## config.mk

```make
export PLATFORM = ihp-sg13g2
export DESIGN_NAME = wb_port_arbiter
export DESIGN_NICKNAME = d
export VERILOG_FILES = /design/src/rtl/wb_port_arbiter_pkg.sv /design/src/rtl/wb_port_arbiter_result_fifo.sv /design/src/rtl/wb_port_arbiter.sv
export SDC_FILE = /design/constraint.sdc
export NUM_CORES = 1
export LEC_CHECK = 0
export BUFFER_PORTS_ARGS = -buffer_cell sg13g2_buf_2
export CORE_MARGIN = 25
export CORE_UTILIZATION = 51
export CTS_CLUSTER_DIAMETER = 80
export DETAILED_ROUTE_END_ITERATION = 12
export HOLD_SLACK_MARGIN = 0.06
export PLACE_DENSITY_LB_ADDON = 0.05
export SLEW_MARGIN = 20
export SYNTH_ARGS = -nofsm -noshare
export SYNTH_HDL_FRONTEND = slang
export SYNTH_SLANG_ARGS = --single-unit
```

## constraint.sdc

```tcl
create_clock -name clk -period 3.85 [get_ports clk]
set_clock_uncertainty 0.15 [all_clocks]
set_input_delay 0.5775 -clock clk [delete_from_list [all_inputs] [get_ports clk]]
set_output_delay 0.5775 -clock clk [all_outputs]
set_load 0.01 [all_outputs]
```

## src/rtl/wb_port_arbiter_pkg.sv

```systemverilog
// Shared writeback definitions: arbiter FSM states, buffered MDU result entry
// and the default starvation limit.
package wb_port_arbiter_pkg;

  localparam int WB_DATA_W       = 32;
  localparam int WB_STARVE_LIMIT = 4;

  typedef enum logic [1:0] {
    ST_IDLE  = 2'd0,
    ST_PEND  = 2'd1,
    ST_FORCE = 2'd2
  } arbState_t;

  // Data field is sized for the widest write port; narrower ports use the low bits.
  typedef struct packed {
    logic                 valid;
    logic [4:0]           rd;
    logic [WB_DATA_W-1:0] data;
  } wbEntry_t;

endpackage

```

## src/rtl/wb_port_arbiter_result_fifo.sv

```systemverilog
// Circular buffer of pending MDU results with push, pop, count and
// per-entry invalidation of every entry whose rd matches a younger write.
module wb_result_fifo
  import wb_port_arbiter_pkg::*;
#(
  parameter int W     = WB_DATA_W,
  parameter int DEPTH = 2
) (
  input  logic                       clk,
  input  logic                       rst,
  input  logic                       i_push,
  input  logic [4:0]                 i_pushRd,
  input  logic [W-1:0]               i_pushData,
  input  logic                       i_pop,
  input  logic                       i_invEn,
  input  logic [4:0]                 i_invRd,
  output logic                       o_headValid,
  output logic [4:0]                 o_headRd,
  output logic [W-1:0]               o_headData,
  output logic [$clog2(DEPTH+1)-1:0] o_count
);

  localparam int CW = $clog2(DEPTH + 1);
  localparam int PW = (DEPTH > 1) ? $clog2(DEPTH) : 1;
  localparam logic [CW-1:0] FULL    = CW'(DEPTH);
  localparam logic [PW-1:0] LAST_PTR = PW'(DEPTH - 1);

  wbEntry_t        r_mem [DEPTH];
  logic [PW-1:0]   r_rdPtr;
  logic [PW-1:0]   r_wrPtr;
  logic [CW-1:0]   r_count;

  logic            w_doPush;
  logic            w_doPop;

  // A push into a full buffer is legal only when the head leaves on the same edge.
  assign w_doPop  = i_pop && (r_count != '0);
  assign w_doPush = i_push && ((r_count < FULL) || w_doPop);

  assign o_headValid = (r_count != '0) && r_mem[r_rdPtr].valid;
  assign o_headRd    = r_mem[r_rdPtr].rd;
  assign o_headData  = W'(r_mem[r_rdPtr].data);
  assign o_count     = r_count;

  always_ff @(posedge clk) begin
    if (rst) begin
      r_rdPtr <= '0;
      r_wrPtr <= '0;
      r_count <= '0;
      for (int i = 0; i < DEPTH; i++) begin
        r_mem[i] <= '0;
      end
    end else begin
      if (i_invEn) begin
        for (int i = 0; i < DEPTH; i++) begin
          if (r_mem[i].rd == i_invRd) begin
            r_mem[i].valid <= 1'b0;
          end
        end
      end

      // The freshly written slot overrides any invalidation of its stale contents.
      if (w_doPush) begin
        r_mem[r_wrPtr].valid <= 1'b1;
        r_mem[r_wrPtr].rd    <= i_pushRd;
        r_mem[r_wrPtr].data  <= WB_DATA_W'(i_pushData);
        r_wrPtr <= (r_wrPtr == LAST_PTR) ? '0 : r_wrPtr + 1'b1;
      end

      if (w_doPop) begin
        r_rdPtr <= (r_rdPtr == LAST_PTR) ? '0 : r_rdPtr + 1'b1;
      end

      case ({w_doPush, w_doPop})
        2'b10:   r_count <= r_count + 1'b1;
        2'b01:   r_count <= r_count - 1'b1;
        default: r_count <= r_count;
      endcase
    end
  end

endmodule

```

## src/rtl/wb_port_arbiter.sv

```systemverilog
// Arbitrates the single register-file write port between the pipeline
// writeback stage and buffered multi-cycle MDU results, with starvation relief.
module wb_port_arbiter
  import wb_port_arbiter_pkg::*;
#(
  parameter int W            = WB_DATA_W,
  parameter int DEPTH        = 2,
  parameter int STARVE_LIMIT = WB_STARVE_LIMIT
) (
  input  logic         clk,
  input  logic         rst,
  input  logic         pl_regwrite,
  input  logic [4:0]   pl_rd,
  input  logic [W-1:0] pl_data,
  input  logic         mdu_valid,
  input  logic [4:0]   mdu_rd,
  input  logic [W-1:0] mdu_data,
  output logic         mdu_ready,
  output logic         pl_stall,
  output logic         rf_we,
  output logic [4:0]   rf_addr,
  output logic [W-1:0] rf_wdata
);

  localparam int CW = $clog2(DEPTH + 1);
  localparam int AW = (STARVE_LIMIT > 1) ? $clog2(STARVE_LIMIT) : 1;
  localparam logic [CW-1:0] FULL    = CW'(DEPTH);
  localparam logic [AW-1:0] AGE_MAX = AW'(STARVE_LIMIT - 1);

  arbState_t       r_state;
  arbState_t       w_stateNext;
  logic [AW-1:0]   r_age;
  logic [AW-1:0]   w_ageNext;

  logic            r_rfWe;
  logic [4:0]      r_rfAddr;
  logic [W-1:0]    r_rfWdata;

  logic            w_headValid;
  logic [4:0]      w_headRd;
  logic [W-1:0]    w_headData;
  logic [CW-1:0]   w_count;
  logic [CW-1:0]   w_countNext;
  logic            w_nonEmpty;
  logic            w_plOwn;
  logic            w_pop;
  logic            w_push;
  logic            w_headWrite;

  assign pl_stall  = (r_state == ST_FORCE);
  assign mdu_ready = (w_count < FULL);

  assign w_nonEmpty = (w_count != '0);
  assign w_plOwn    = pl_regwrite && (pl_rd != 5'd0) && !pl_stall;

  // Cancelled heads drain immediately; live heads wait for a free port.
  assign w_pop       = w_nonEmpty && (!w_headValid || !w_plOwn);
  assign w_headWrite = w_pop && w_headValid;

  // x0 results and results already overwritten by the younger pipeline write are dropped.
  assign w_push = mdu_valid && mdu_ready && (mdu_rd != 5'd0) &&
                  !(w_plOwn && (pl_rd == mdu_rd));

  assign w_countNext = w_count + CW'(w_push) - CW'(w_pop);

  wb_result_fifo #(
    .W     (W),
    .DEPTH (DEPTH)
  ) u_fifo (
    .clk         (clk),
    .rst         (rst),
    .i_push      (w_push),
    .i_pushRd    (mdu_rd),
    .i_pushData  (mdu_data),
    .i_pop       (w_pop),
    .i_invEn     (w_plOwn),
    .i_invRd     (pl_rd),
    .o_headValid (w_headValid),
    .o_headRd    (w_headRd),
    .o_headData  (w_headData),
    .o_count     (w_count)
  );

  always_comb begin
    w_stateNext = r_state;
    w_ageNext   = r_age;
    case (r_state)
      ST_IDLE: begin
        if (w_push) begin
          w_stateNext = ST_PEND;
          w_ageNext   = '0;
        end
      end
      ST_PEND: begin
        if (w_pop) begin
          w_ageNext   = '0;
          w_stateNext = (w_countNext == '0) ? ST_IDLE : ST_PEND;
        end else if (r_age == AGE_MAX) begin
          w_stateNext = ST_FORCE;
        end else begin
          w_ageNext = r_age + 1'b1;
        end
      end
      ST_FORCE: begin
        w_ageNext   = '0;
        w_stateNext = (w_countNext == '0) ? ST_IDLE : ST_PEND;
      end
      default: begin
        w_stateNext = ST_IDLE;
        w_ageNext   = '0;
      end
    endcase
  end

  always_ff @(posedge clk) begin
    if (rst) begin
      r_state <= ST_IDLE;
      r_age   <= '0;
    end else begin
      r_state <= w_stateNext;
      r_age   <= w_ageNext;
    end
  end

  // Address and data hold their last granted values while the port is idle.
  always_ff @(posedge clk) begin
    if (rst) begin
      r_rfWe    <= 1'b0;
      r_rfAddr  <= '0;
      r_rfWdata <= '0;
    end else begin
      r_rfWe <= w_plOwn || w_headWrite;
      if (w_plOwn) begin
        r_rfAddr  <= pl_rd;
        r_rfWdata <= pl_data;
      end else if (w_headWrite) begin
        r_rfAddr  <= w_headRd;
        r_rfWdata <= w_headData;
      end
    end
  end

  assign rf_we    = r_rfWe;
  assign rf_addr  = r_rfAddr;
  assign rf_wdata = r_rfWdata;

endmodule

```

### Word level (Yosys, flattened, before mapping)

Memory sizes are Yosys's and may differ from the RTL's. A register that Yosys moved wholly into a read port is not among the register bits.
Cells that the tools add are included.

* latch bits: 0
* memories kept: 1
* ROM bits: 0
* RAM bits: 76
* register bits after elaboration: 46

* multipliers: 0
* magnitude comparators: 1
* $add $sub $neg: 7
* reduce and logical (&&, ||, !) cells: 27
* bitwise gates (word level): 2
* mux-type cells: 33
* div/mod/pow operators: 0
* equality and inequality tests: 11
* shift operators: 0

Memories
* u_fifo.r_mem: depth 2, width 38, read ports 3, clocked after memory_dff 1, wr ports 3, line wb_port_arbiter_result_fifo.sv:28 `wbEntry_t r_mem [DEPTH];`

Operators with widths (number)
* $mux 32: 2
* $mux 1: 20
* $eq 5x5->1: 3
* $mux 2: 6
* $logic_and 1x1->1: 11
* $mux 5: 2
* $reduce_bool 5->1: 2
* $pmux 2 s2: 2
* $eq 2x2->1 const B: 3
* $ne 3x2->1 const B: 2
* $pmux 2 s3: 1
* $reduce_bool 2->1: 3
* $add 2x1->2 const B: 2
* $eq 2x1->1 const B: 2
* $logic_not 1->1: 4
* $logic_not 2->1: 2
* $reduce_and 2->1: 2
* $logic_or 1x1->1: 3
* $add 1x1->1 const B: 2
* $add 2x1->2: 1
* $lt 2x2->1 const B: 1
* $ne 2x1->1 const B: 1
* $or 1x1->1: 2
* $sub 2x1->2: 1
* $sub 2x1->2 const B: 1

### Depth between registers and ports, before layout

Gate-level depths: netlist (run 1).

* word-level depth: 12
* mapped depth: 11
* gate-level depth less buffers: 5

### By module

From an unflattened synthesis (run 1), not the netlist that was laid out.

* cells, all modules: 729
* area total of the unflattened synthesis: 11446.9 µm²

Modules (own cells, without submodules)
* wb_result_fifo: times used 1, cells each 457, area an instance 7146.9 µm²
* wb_port_arbiter: times used 1, cells each 272, area an instance 4300.0 µm²

### Worst setup path after synthesis (run 1)

OpenSTA, ideal clock, no wires.

* path type: in2reg
* from: input port pl_rd[2]
* to: memory u_fifo.r_mem[1][10] (netlist name)
* arrival time: 1653 ps
* setup slack: 1925 ps
* stages: 10
* buffers on the path: 5
* cells stage by stage: buf_4 > nor4_2 > a221oi_1 > buf_4 > nand4_1 > buf_4 > and3_1 > buf_4 > buf_8 > mux2_1

RTL lines
* from (decl): line wb_port_arbiter.sv:13 `input logic [4:0] pl_rd,`
* to (decl): line wb_port_arbiter_result_fifo.sv:28

==> summary.txt, run 1 <==
Run status
  – Status: complete, but fails checks
  – Failing checks: fanout limit

Layout
  – Final Non-Filler Cells: 940
  – ANT cells: 0
  – Core Util, Final: 0.6652
  – Cell area after layout: roughly 15000 um^2
  – Area Overhead vs Synth: 27.09%
  – Final nets: 1015
  – Share of cells above drive strength 1: 0.1777

Global route
  – Pin count of the biggest net entering global routing: 17
  – Initial antenna violation count: 0
  – Total congestion overflow: 0
  – Vias in the first global route: between 5000 and 6000
  – GRT Overall Usage: 0.07695
  – Global-route wire length before repair: approximately 37000 um

CTS
  – Worst-skew pair later-pin latency: roughly 370 ps
  – H-tree lvl count: 5
  – Post-CTS resize count: 0
  – Root buf cell: buf_8
  – # clock sinks: between 100 and 150
  – Postcts setup bufs: 0
  – Number of buffers created by CTS: ~50
  – Hold-fix buffers, CTS: 0
  – CTS max path bufs: 3
  – CTS tree: built
  – Clock transition at the registers of the reported paths: about 20 ps

Synthesis
  – Ranking of synthesized cells by area: dfrbpq_1 (50%), mux2_1 (22%), nor2b_1 (8.5%)
  – Syn_area_per_cell: about 19 um^2
  – Predominant post-synthesis flop cell: dfrbpq_1
  – Synth Cell Area: between 10000 and 15000 um^2
  – Sequential element share of the synthesized area: 0.4957
  – Ys Warns: 1
  – Top-count cell post-synth: mux2_1
  – #FFs+latches synth: roughly 120
  – Netlist cell types: 30
  – Synth Instances: approximately 650
  – Synth top area share: 0.4957
  – Yosys top cell by area: dfrbpq_1
  – Most frequent cells after synthesis: mux2_1 (145), dfrbpq_1 (123), nor2b_1 (114)

Timing
  – Final min period: approximately 2400 ps
  – Final Hold Fails: 0
  – Tcrit/Tclk final: 0.6298
  – Hold_ws: 180.0 ps
  – Final setup fails: 0
  – Fmax: 412.4 MHz
  – Max-slew violations: 0
  – Final setup TNS: 0 ps
  – Unrepaired setup endpoints after global routing: false
  – Worst-Margin Slew: roughly 440 ps
  – Worst slew margin: 0.8255
  – Max-fanout violation count: 1

Floorplan
  – Die height: ~200 um
  – Row cnt: 40
  – # IOs: ~120
  – Core area: approximately 23000 um^2
  – N_taps: 0
  – Starting density of the core: 0.5234
  – Die ar.: 41780 um^2
  – Die width: a little over 200 um

Drt
  – WL per Instance: ~25 um
  – Drt first pass iters: 4
  – Total number of vias: 4980
  – Final ANT Viol Nets: 0
  – Final wirelength: 23450 um
  – # DRC: 0
  – Avg Vias per Cell: 5.298
  – Detailed router's first-iteration violation count: between 200 and 250

Power and ir drop
  – Switching share of power: 0.1707
  – Worst VDD drop: roughly 8.9 mV
  – Pwr/cell area: around 250 nW/um^2
  – Combinational share of power: 0.082
  – Int Power: between 3 and 4 mW
  – Clock power frac: 0.444
  – Net Switching: about 0.66 mW
  – Reg power frac: 0.475
  – Lkg Pwr: between 500 and 600 nW

Placement
  – Port buffer count: roughly 120
  – RD Place Congestion: between 0.5 and 0.6
  – DP HPWL: 18160 um
  – Placed cell area: 13920 um^2
  – Dpl cells: approximately 890

Min path
  – Hold Crit Class: flip-flop to flip-flop

Worst setup path
  – Crit. End Element: flip-flop
  – CP Max Fanout: 8
  – WP data arrival: about 2500 ps
  – CP Class: input pin to flip-flop
  – Worst path required time: approximately 4000 ps
  – Kind of start point of the critical path: input pin

Flow run
  – Max Cap Viol: 0
worst max-delay path: stages:
cell and delay (ps):
buf_2 90, nor4_2 80, a221oi_1 340, nand4_1 440, nand3b_1 220, buf_1 270
buf_1 280, mux2_1 220
power by group through the flow:
stage          registers (mW)  logic (mW)  clock network, mW
2_1_floorplan            1.85       0.239                  0
3_3_place_gp             1.86       0.313                  0
3_5_place_dp             1.86       0.317                  0
4_1_cts                  1.85       0.319               1.75
5_1_grt                  1.85       0.350               1.81
6_report                 1.85       0.318               1.73
final cells by class:
cell class	count	area, um^2
fillers	1148	7775
flip-flops and latches	123	6026
multi-input cells	460	5492
clock buffers	49	1504
repair buffers	174	1475
tie cells	123	892.7
inverters	6	32.66
clock inverters	5	27.22
layer usage:
metal,wire [um],part of all wire,global-route usage,up-vias
Metal1,-,-,-,2725
Metal5,0,0,0,-
Metal3,10820,0.46,0.1289,34
Metal2,12510,0.53,0.1846,2221
Metal4,121,0.0052,0,0
cell usage in the layout, fill, tap and decap left out, drive strengths merged:
cell    Yosys  final
a21o        1      1
a21oi      48     48
a221oi      5      5
a22oi       1      1
and2        3      3
and3        3      3
and4        1      1
buf        55    223
dfrbpq    123    123
inv         6     11
mux2      145    145
nand2      75     75
nand2b      8      8
nand3       5      5
nand3b      1      1
nand4       1      1
nor2        9      9
nor2b     114    114
nor3       11     11
nor4        2      2
o21ai      10     10
or2         1      1
tiehi       1    123
xnor2       6      6
xor2       10     10
registers in the layout (all words and copies together), names as in the netlist, named ones only:
signal,count
rf_we,1
u_fifo.r_wrPtr,1
u_fifo.r_mem,76
rf_wdata,32
u_fifo.o_count,2
r_age,2
rf_addr,5
u_fifo.r_rdPtr,1
r_state,2
kinds of logic after synthesis:
group | count (synthesis) | share of synthesized area
buf+inv | 61 | 0.05194
xor+xnor | 16 | 0.01910
mux | 145 | 0.2164
other cells | 1 | 0.0005970
simple gates | 234 | 0.1651
flops | 123 | 0.4957
compound gates | 65 | 0.05119
through the flow:
step                      worst slack (ps)  power [mW]
after detailed placement              1052       2.177
after floorplan                       1925       2.094
final                                 1425       3.891
after CTS                             1432       3.912
after global routing                  1288       4.013
after global placement                1205       2.170
final timing paths:
path | slack, ps | end | start | cells after the start
hold reg to reg | 180 | flip-flop | u_fifo.r_rdPtr | 2
hold / removal | 180 | flip-flop | u_fifo.r_rdPtr | 2
setup / recovery | 1430 | u_fifo.r_mem[0][8] | pl_rd[2] | 8
setup reg to reg | 1490 | u_fifo.r_mem[0][8] | r_state[0] | 7
Note: power is estimated with default switching activity, not from simulation.
==> run 2: changes to the inputs <==
==> constraint.sdc (replaced) <==
create_clock -name clk -period 2.24 [get_ports clk]
set_clock_uncertainty 0.15 [all_clocks]
set_input_delay 0.336 -clock clk [delete_from_list [all_inputs] [get_ports clk]]
set_output_delay 0.336 -clock clk [all_outputs]
set_load 0.01 [all_outputs]
==> run 2 against run 1 <==
  * The run still ends with fanout limit unresolved
  * Global-route usage is 0.33 points higher
  * Combinational power is 87% higher
  * Non-clock buffer count is 47 higher
  * Hold slack worse by 96 ps
  * Routed wire length is 4.8% higher
  * Critical path type unchanged
  * Highest routed layer is now Metal5
==> summary.txt, run 2 (synthesized netlist as in run 1, its figures left out) <==
Timing
  – Worst-Margin Slew: about 370 ps
  – Tcrit/Tclk final: 0.8984
  – Final setup fails: 0
  – Final Worst Setup Slack: about 230 ps
  – Max-fanout violation count: 1
  – Worst slew margin: 0.8530
  – Final Hold Fails: 0
  – Final setup TNS: 0 ps
  – Unrepaired setup endpoints after global routing: false
  – Fmax: 496.9 MHz
  – Final min period: 2012 ps
  – Max-slew violations: 0

Drt
  – Detailed router's first-iteration violation count: 250
  – WL per Instance: between 20 and 25 um
  – # DRC: 0
  – Avg Vias per Cell: between 5 and 6
  – Final wirelength: between 20000 and 25000 um
  – Final ANT Viol Nets: 0
  – Drt first pass iters: 4
  – Total number of vias: 5201

Layout
  – Core Util, Final: 0.6952
  – Most frequent cells in the layout: mux2_1 (145), buf_2 (128), dfrbpq_1 (123), tiehi (123), nor2b_1 (114)
  – Area Overhead vs Synth: 32.81%
  – Share of cells above drive strength 1: 0.1814
  – ANT cells: 0
  – Final Non-Filler Cells: slightly below 1000
  – Most common cell after layout, fill and taps aside: mux2_1
  – Final nets: 1062
  – Max FFs per register: 76
  – Cell area after layout: 16140 um^2
  – Most flop-heavy register: u_fifo.r_mem

CTS
  – Number of buffers created by CTS: 49
  – CTS tree: built
  – Worst-skew pair later-pin latency: 370 ps
  – Hold-fix buffers, CTS: 35
  – CTS max path bufs: 3
  – Clock transition at the registers of the reported paths: roughly 20 ps
  – H-tree lvl count: 5
  – Post-CTS resize count: 0
  – Root buf cell: buf_8
  – # clock sinks: between 100 and 150
  – Postcts setup bufs: 0

Floorplan
  – N_taps: 0
  – Row cnt: 40
  – Die width: 204.4 um
  – Core area: approximately 23000 um^2
  – # IOs: 118
  – Die ar.: approximately 42000 um^2
  – Die height: around 200 um
  – Starting density of the core: 0.5234

Worst setup path
  – CP Class: input pin to flip-flop
  – Worst path required time: 2330 ps
  – WP data arrival: between 2000 and 2500 ps
  – R2R setup slack: roughly 460 ps
  – CP Max Fanout: 8
  – Crit. End Element: flip-flop
  – Kind of start point of the critical path: input pin

Placement
  – Dpl cells: ~900
  – Port buffer count: ~120
  – Worst slack, placed: roughly 230 ps
  – RD Place Congestion: 0.5310
  – DP HPWL: roughly 19000 um
  – Placed cell area: about 14000 um^2

Global route
  – Global-route wire length before repair: 38480 um
  – Pin count of the biggest net entering global routing: 17
  – Initial antenna violation count: 0
  – GRT Overall Usage: 0.08024
  – Total congestion overflow: 0
  – Vias in the first global route: 5763

Power and ir drop
  – Lkg Pwr: ~560 nW
  – Worst VDD drop: approximately 14 mV
  – Pwr/cell area: 416.1 nW/um^2

Flow run
  – Max Cap Viol: 0

Min path
  – Hold Crit Class: input pin to flip-flop

Run status
  – Status: complete, but fails checks
  – Failing checks: fanout limit
## run 2: changes by cell type in the layout (fill, tap and decap cells not counted), sizes merged
cell,previous run,this run
dlygate4sd3,0,35
buf,223,235
## run 2: metrics by stage
step / total power [mW] / hold WS (ps)
3_5_place_dp: 3.755 / 177.6
3_3_place_gp: 3.741 / 171.7
5_1_grt: 6.934 / 66.50
6_report: 6.718 / 84.06
2_1_floorplan: 3.599 / 145.6
4_1_cts: 6.756 / 62.60
## run 2: final timing paths
kind	start	to	cells past startpoint
worst max-delay path	pl_rd[2]	u_fifo.r_mem[1][19]	8
worst min-delay path	pl_rd[0]	rf_addr[0]	3
worst max register to register	flip-flop	rf_wdata[13]	7
worst min register to register	u_fifo.r_mem[0][37]	u_fifo.r_mem[0][37]	2
## run 2: area by class of cell
class,instances,area [um^2]
multi-input combinational,460,5492
timing repair buffer,221,2170
sequential,123,6026
clock buffer,49,1504
fill,1107,7080
clock inverter,5,27.22
tie,123,892.7
inverter,6,32.66
## run 2: where the power goes
part	switching, mW	internal (mW)	total [mW]
clock network	0.826	2.12	2.95
logic	0.259	0.335	0.594
registers	0.0472	3.13	3.18
## run 2: metal layers
| layer | share of wire | routed length [um] | up-vias | GRT usage |
|---|---|---|---|---|
| Metal3 | 0.45 | 11180 | 80 | 0.1308 |
| Metal4 | 0.019 | 455 | 2 | 0 |
| Metal5 | 0.00049 | 12 | - | 0 |
| Metal2 | 0.53 | 12930 | 2287 | 0.1971 |
| Metal1 | - | - | 2832 | - |
## run 2: critical path, cell delays in order
cell,delay [ps]
dlygate4sd3_1,360
buf_2,110
nor4_2,240
a221oi_1,140
nand4_1,120
and3_1,300
buf_1,280
mux2_1,220
==> run 3: changes to the inputs <==
--- a/config.mk
+++ b/config.mk
@@ -12,6 +12,7 @@
 export DETAILED_ROUTE_END_ITERATION = 12
 export HOLD_SLACK_MARGIN = 0.06
 export PLACE_DENSITY_LB_ADDON = 0.05
+export RECOVER_POWER = 50
 export SLEW_MARGIN = 20
 export SYNTH_ARGS = -nofsm -noshare
 export SYNTH_HDL_FRONTEND = slang
==> run 3 against run 2 <==
  * The flow still finishes with violations (fanout limit)
  * Count of clock-buffer cells in the layout did not move
  * Clock power hardly changed
  * Non-clock buffer count is the same
  * Flip-flop and latch count did not move
  * Die area unchanged
  * Critical path type unchanged
  * Highest routed layer unchanged
==> summary.txt, run 3 (synthesized netlist as in run 1, its figures left out) <==
CTS
  – H-tree lvl count: 5
  – Number of buffers created by CTS: 49
  – Root buf cell: buf_8
  – CTS tree: built
  – CTS max path bufs: 3
  – Worst-skew pair later-pin latency: about 370 ps
  – # clock sinks: roughly 120
  – Clock transition at the registers of the reported paths: approximately 20 ps

Drt
  – Detailed router's first-iteration violation count: about 230
  – Final ANT Viol Nets: 0
  – Final wirelength: between 20000 and 25000 um
  – Avg Vias per Cell: 5.258
  – DRT Metal2 WL: between 10000 and 15000 um
  – Metal3 Routed Length: around 11000 um
  – WL per Instance: ~25 um
  – # DRC: 0
  – Drt first pass iters: 4
  – Total number of vias: between 5000 and 6000
  – DR WL Metal4: 436 um
  – Max Used Layer: Metal5

Floorplan
  – Die ar.: roughly 42000 um^2
  – N_taps: 0
  – Core area: ~23000 um^2
  – Die height: around 200 um
  – Starting density of the core: 0.5234
  – Die width: between 200 and 250 um
  – Row cnt: 40
  – # IOs: between 100 and 150

Layout
  – Filler cell count: between 1000 and 1500
  – Most common cell after layout, fill and taps aside: mux2_1
  – Most frequent cells in the layout: mux2_1 (145), dfrbpq_1 (123), tiehi (123), nor2b_1 (114), buf_1 (99)
  – Max FFs per register: 76
  – ANT cells: 0
  – Final Non-Filler Cells: roughly 1000
  – Final nets: approximately 1100
  – Share of cells above drive strength 1: 0.1388
  – Cell area after layout: 16050 um^2
  – Most flop-heavy register: u_fifo.r_mem
  – Area Overhead vs Synth: 32.06%

Worst setup path
  – CP Class: input pin to flip-flop
  – Kind of start point of the critical path: input pin
  – Crit. End Element: flip-flop
  – CP Max Fanout: 8
  – Worst path required time: between 2000 and 2500 ps
  – WP data arrival: between 2000 and 2500 ps

Power and ir drop
  – Worst VDD drop: between 10 and 15 mV
  – Lkg Pwr: around 560 nW
  – Tot Pwr: between 6 and 7 mW
  – Pwr/cell area: roughly 420 nW/um^2

Timing
  – Worst slew margin: 0.8526
  – Final setup fails: 0
  – Worst-Margin Slew: about 370 ps
  – Final min period: between 2000 and 2500 ps
  – Final Hold Fails: 0
  – Fmax: 498.6 MHz
  – Hold_ws: between 80 and 90 ps
  – Final setup TNS: 0 ps
  – Max-fanout violation count: 1
  – Tcrit/Tclk final: 0.8954
  – Max-slew violations: 0
  – Unrepaired setup endpoints after global routing: false

Global route
  – Total congestion overflow: 0
  – Pin count of the biggest net entering global routing: 17
  – Initial antenna violation count: 0
  – Global-route wire length before repair: between 30000 and 40000 um
  – Vias in the first global route: between 5000 and 6000
  – GRT Overall Usage: 0.08024

Placement
  – RD Place Congestion: 0.5310
  – Port buffer count: ~120
  – Dpl cells: between 800 and 900
  – DP HPWL: 19160 um
  – Placed cell area: ~14000 um^2

Run status
  – Failing checks: fanout limit
  – Status: complete, but fails checks

Flow run
  – Max Cap Viol: 0

Min path
  – Hold Crit Class: input pin to flip-flop
## run 3: path summary, 6_finish.rpt
check | from | endpoint | slack [ps] | cells after the start
worst max-delay path | pl_rd[2] | u_fifo.r_mem[1][19] | 230 | 8
worst min register to register | u_fifo.r_mem[0][37] | u_fifo.r_mem[0][37] | 190 | 2
worst max register to register | r_state[0] | u_fifo.r_mem[0][34] | 460 | 7
worst min-delay path | pl_rd[0] | rf_addr[0] | 90 | 3
## run 3: metal layers
metal   track usage  vias up
Metal1            -     2831
Metal2       0.1971     2284
Metal3       0.1308       68
Metal4            0        7
Metal5            0        -
## run 3: repair_timing
action	CTS	global route
setup buffers	0	0
hold endpoints to repair	35	0
hold buffers	35	0
resized for setup	0	0
## run 3: report_power, final
group,switching (mW),total [mW],internal [mW]
Clock,0.825,2.94,2.12
Combinational,0.259,0.584,0.326
Sequential,0.0461,3.18,3.13
## run 3: area by class of cell
| type | count | area, um^2 | area share |
|---|---|---|---|
| tie cells | 123 | 892.7 | 0.05561 |
| clock buffers | 49 | 1504 | 0.09369 |
| flip-flops and latches | 123 | 6026 | 0.3753 |
| multi-input cells | 460 | 5492 | 0.3421 |
| repair buffers | 221 | 2079 | 0.1295 |
| clock inverters | 5 | 27.22 | 0.001695 |
| inverters | 6 | 32.66 | 0.002034 |
## run 3: through the flow
step	setup WS, ps	util
after detailed placement	232.4	0.6046
final	234.4	0.6913
after CTS	246.5	0.6952
after global placement	330.7	0.6046
after global routing	108.3	0.6913
after floorplan	556.7	-
## run 3: critical path: stages
cell,delay [ps]
dlygate4sd3_1,360
buf_2,110
nor4_2,230
a221oi_1,140
nand4_1,120
and3_1,310
buf_1,280
mux2_1,220
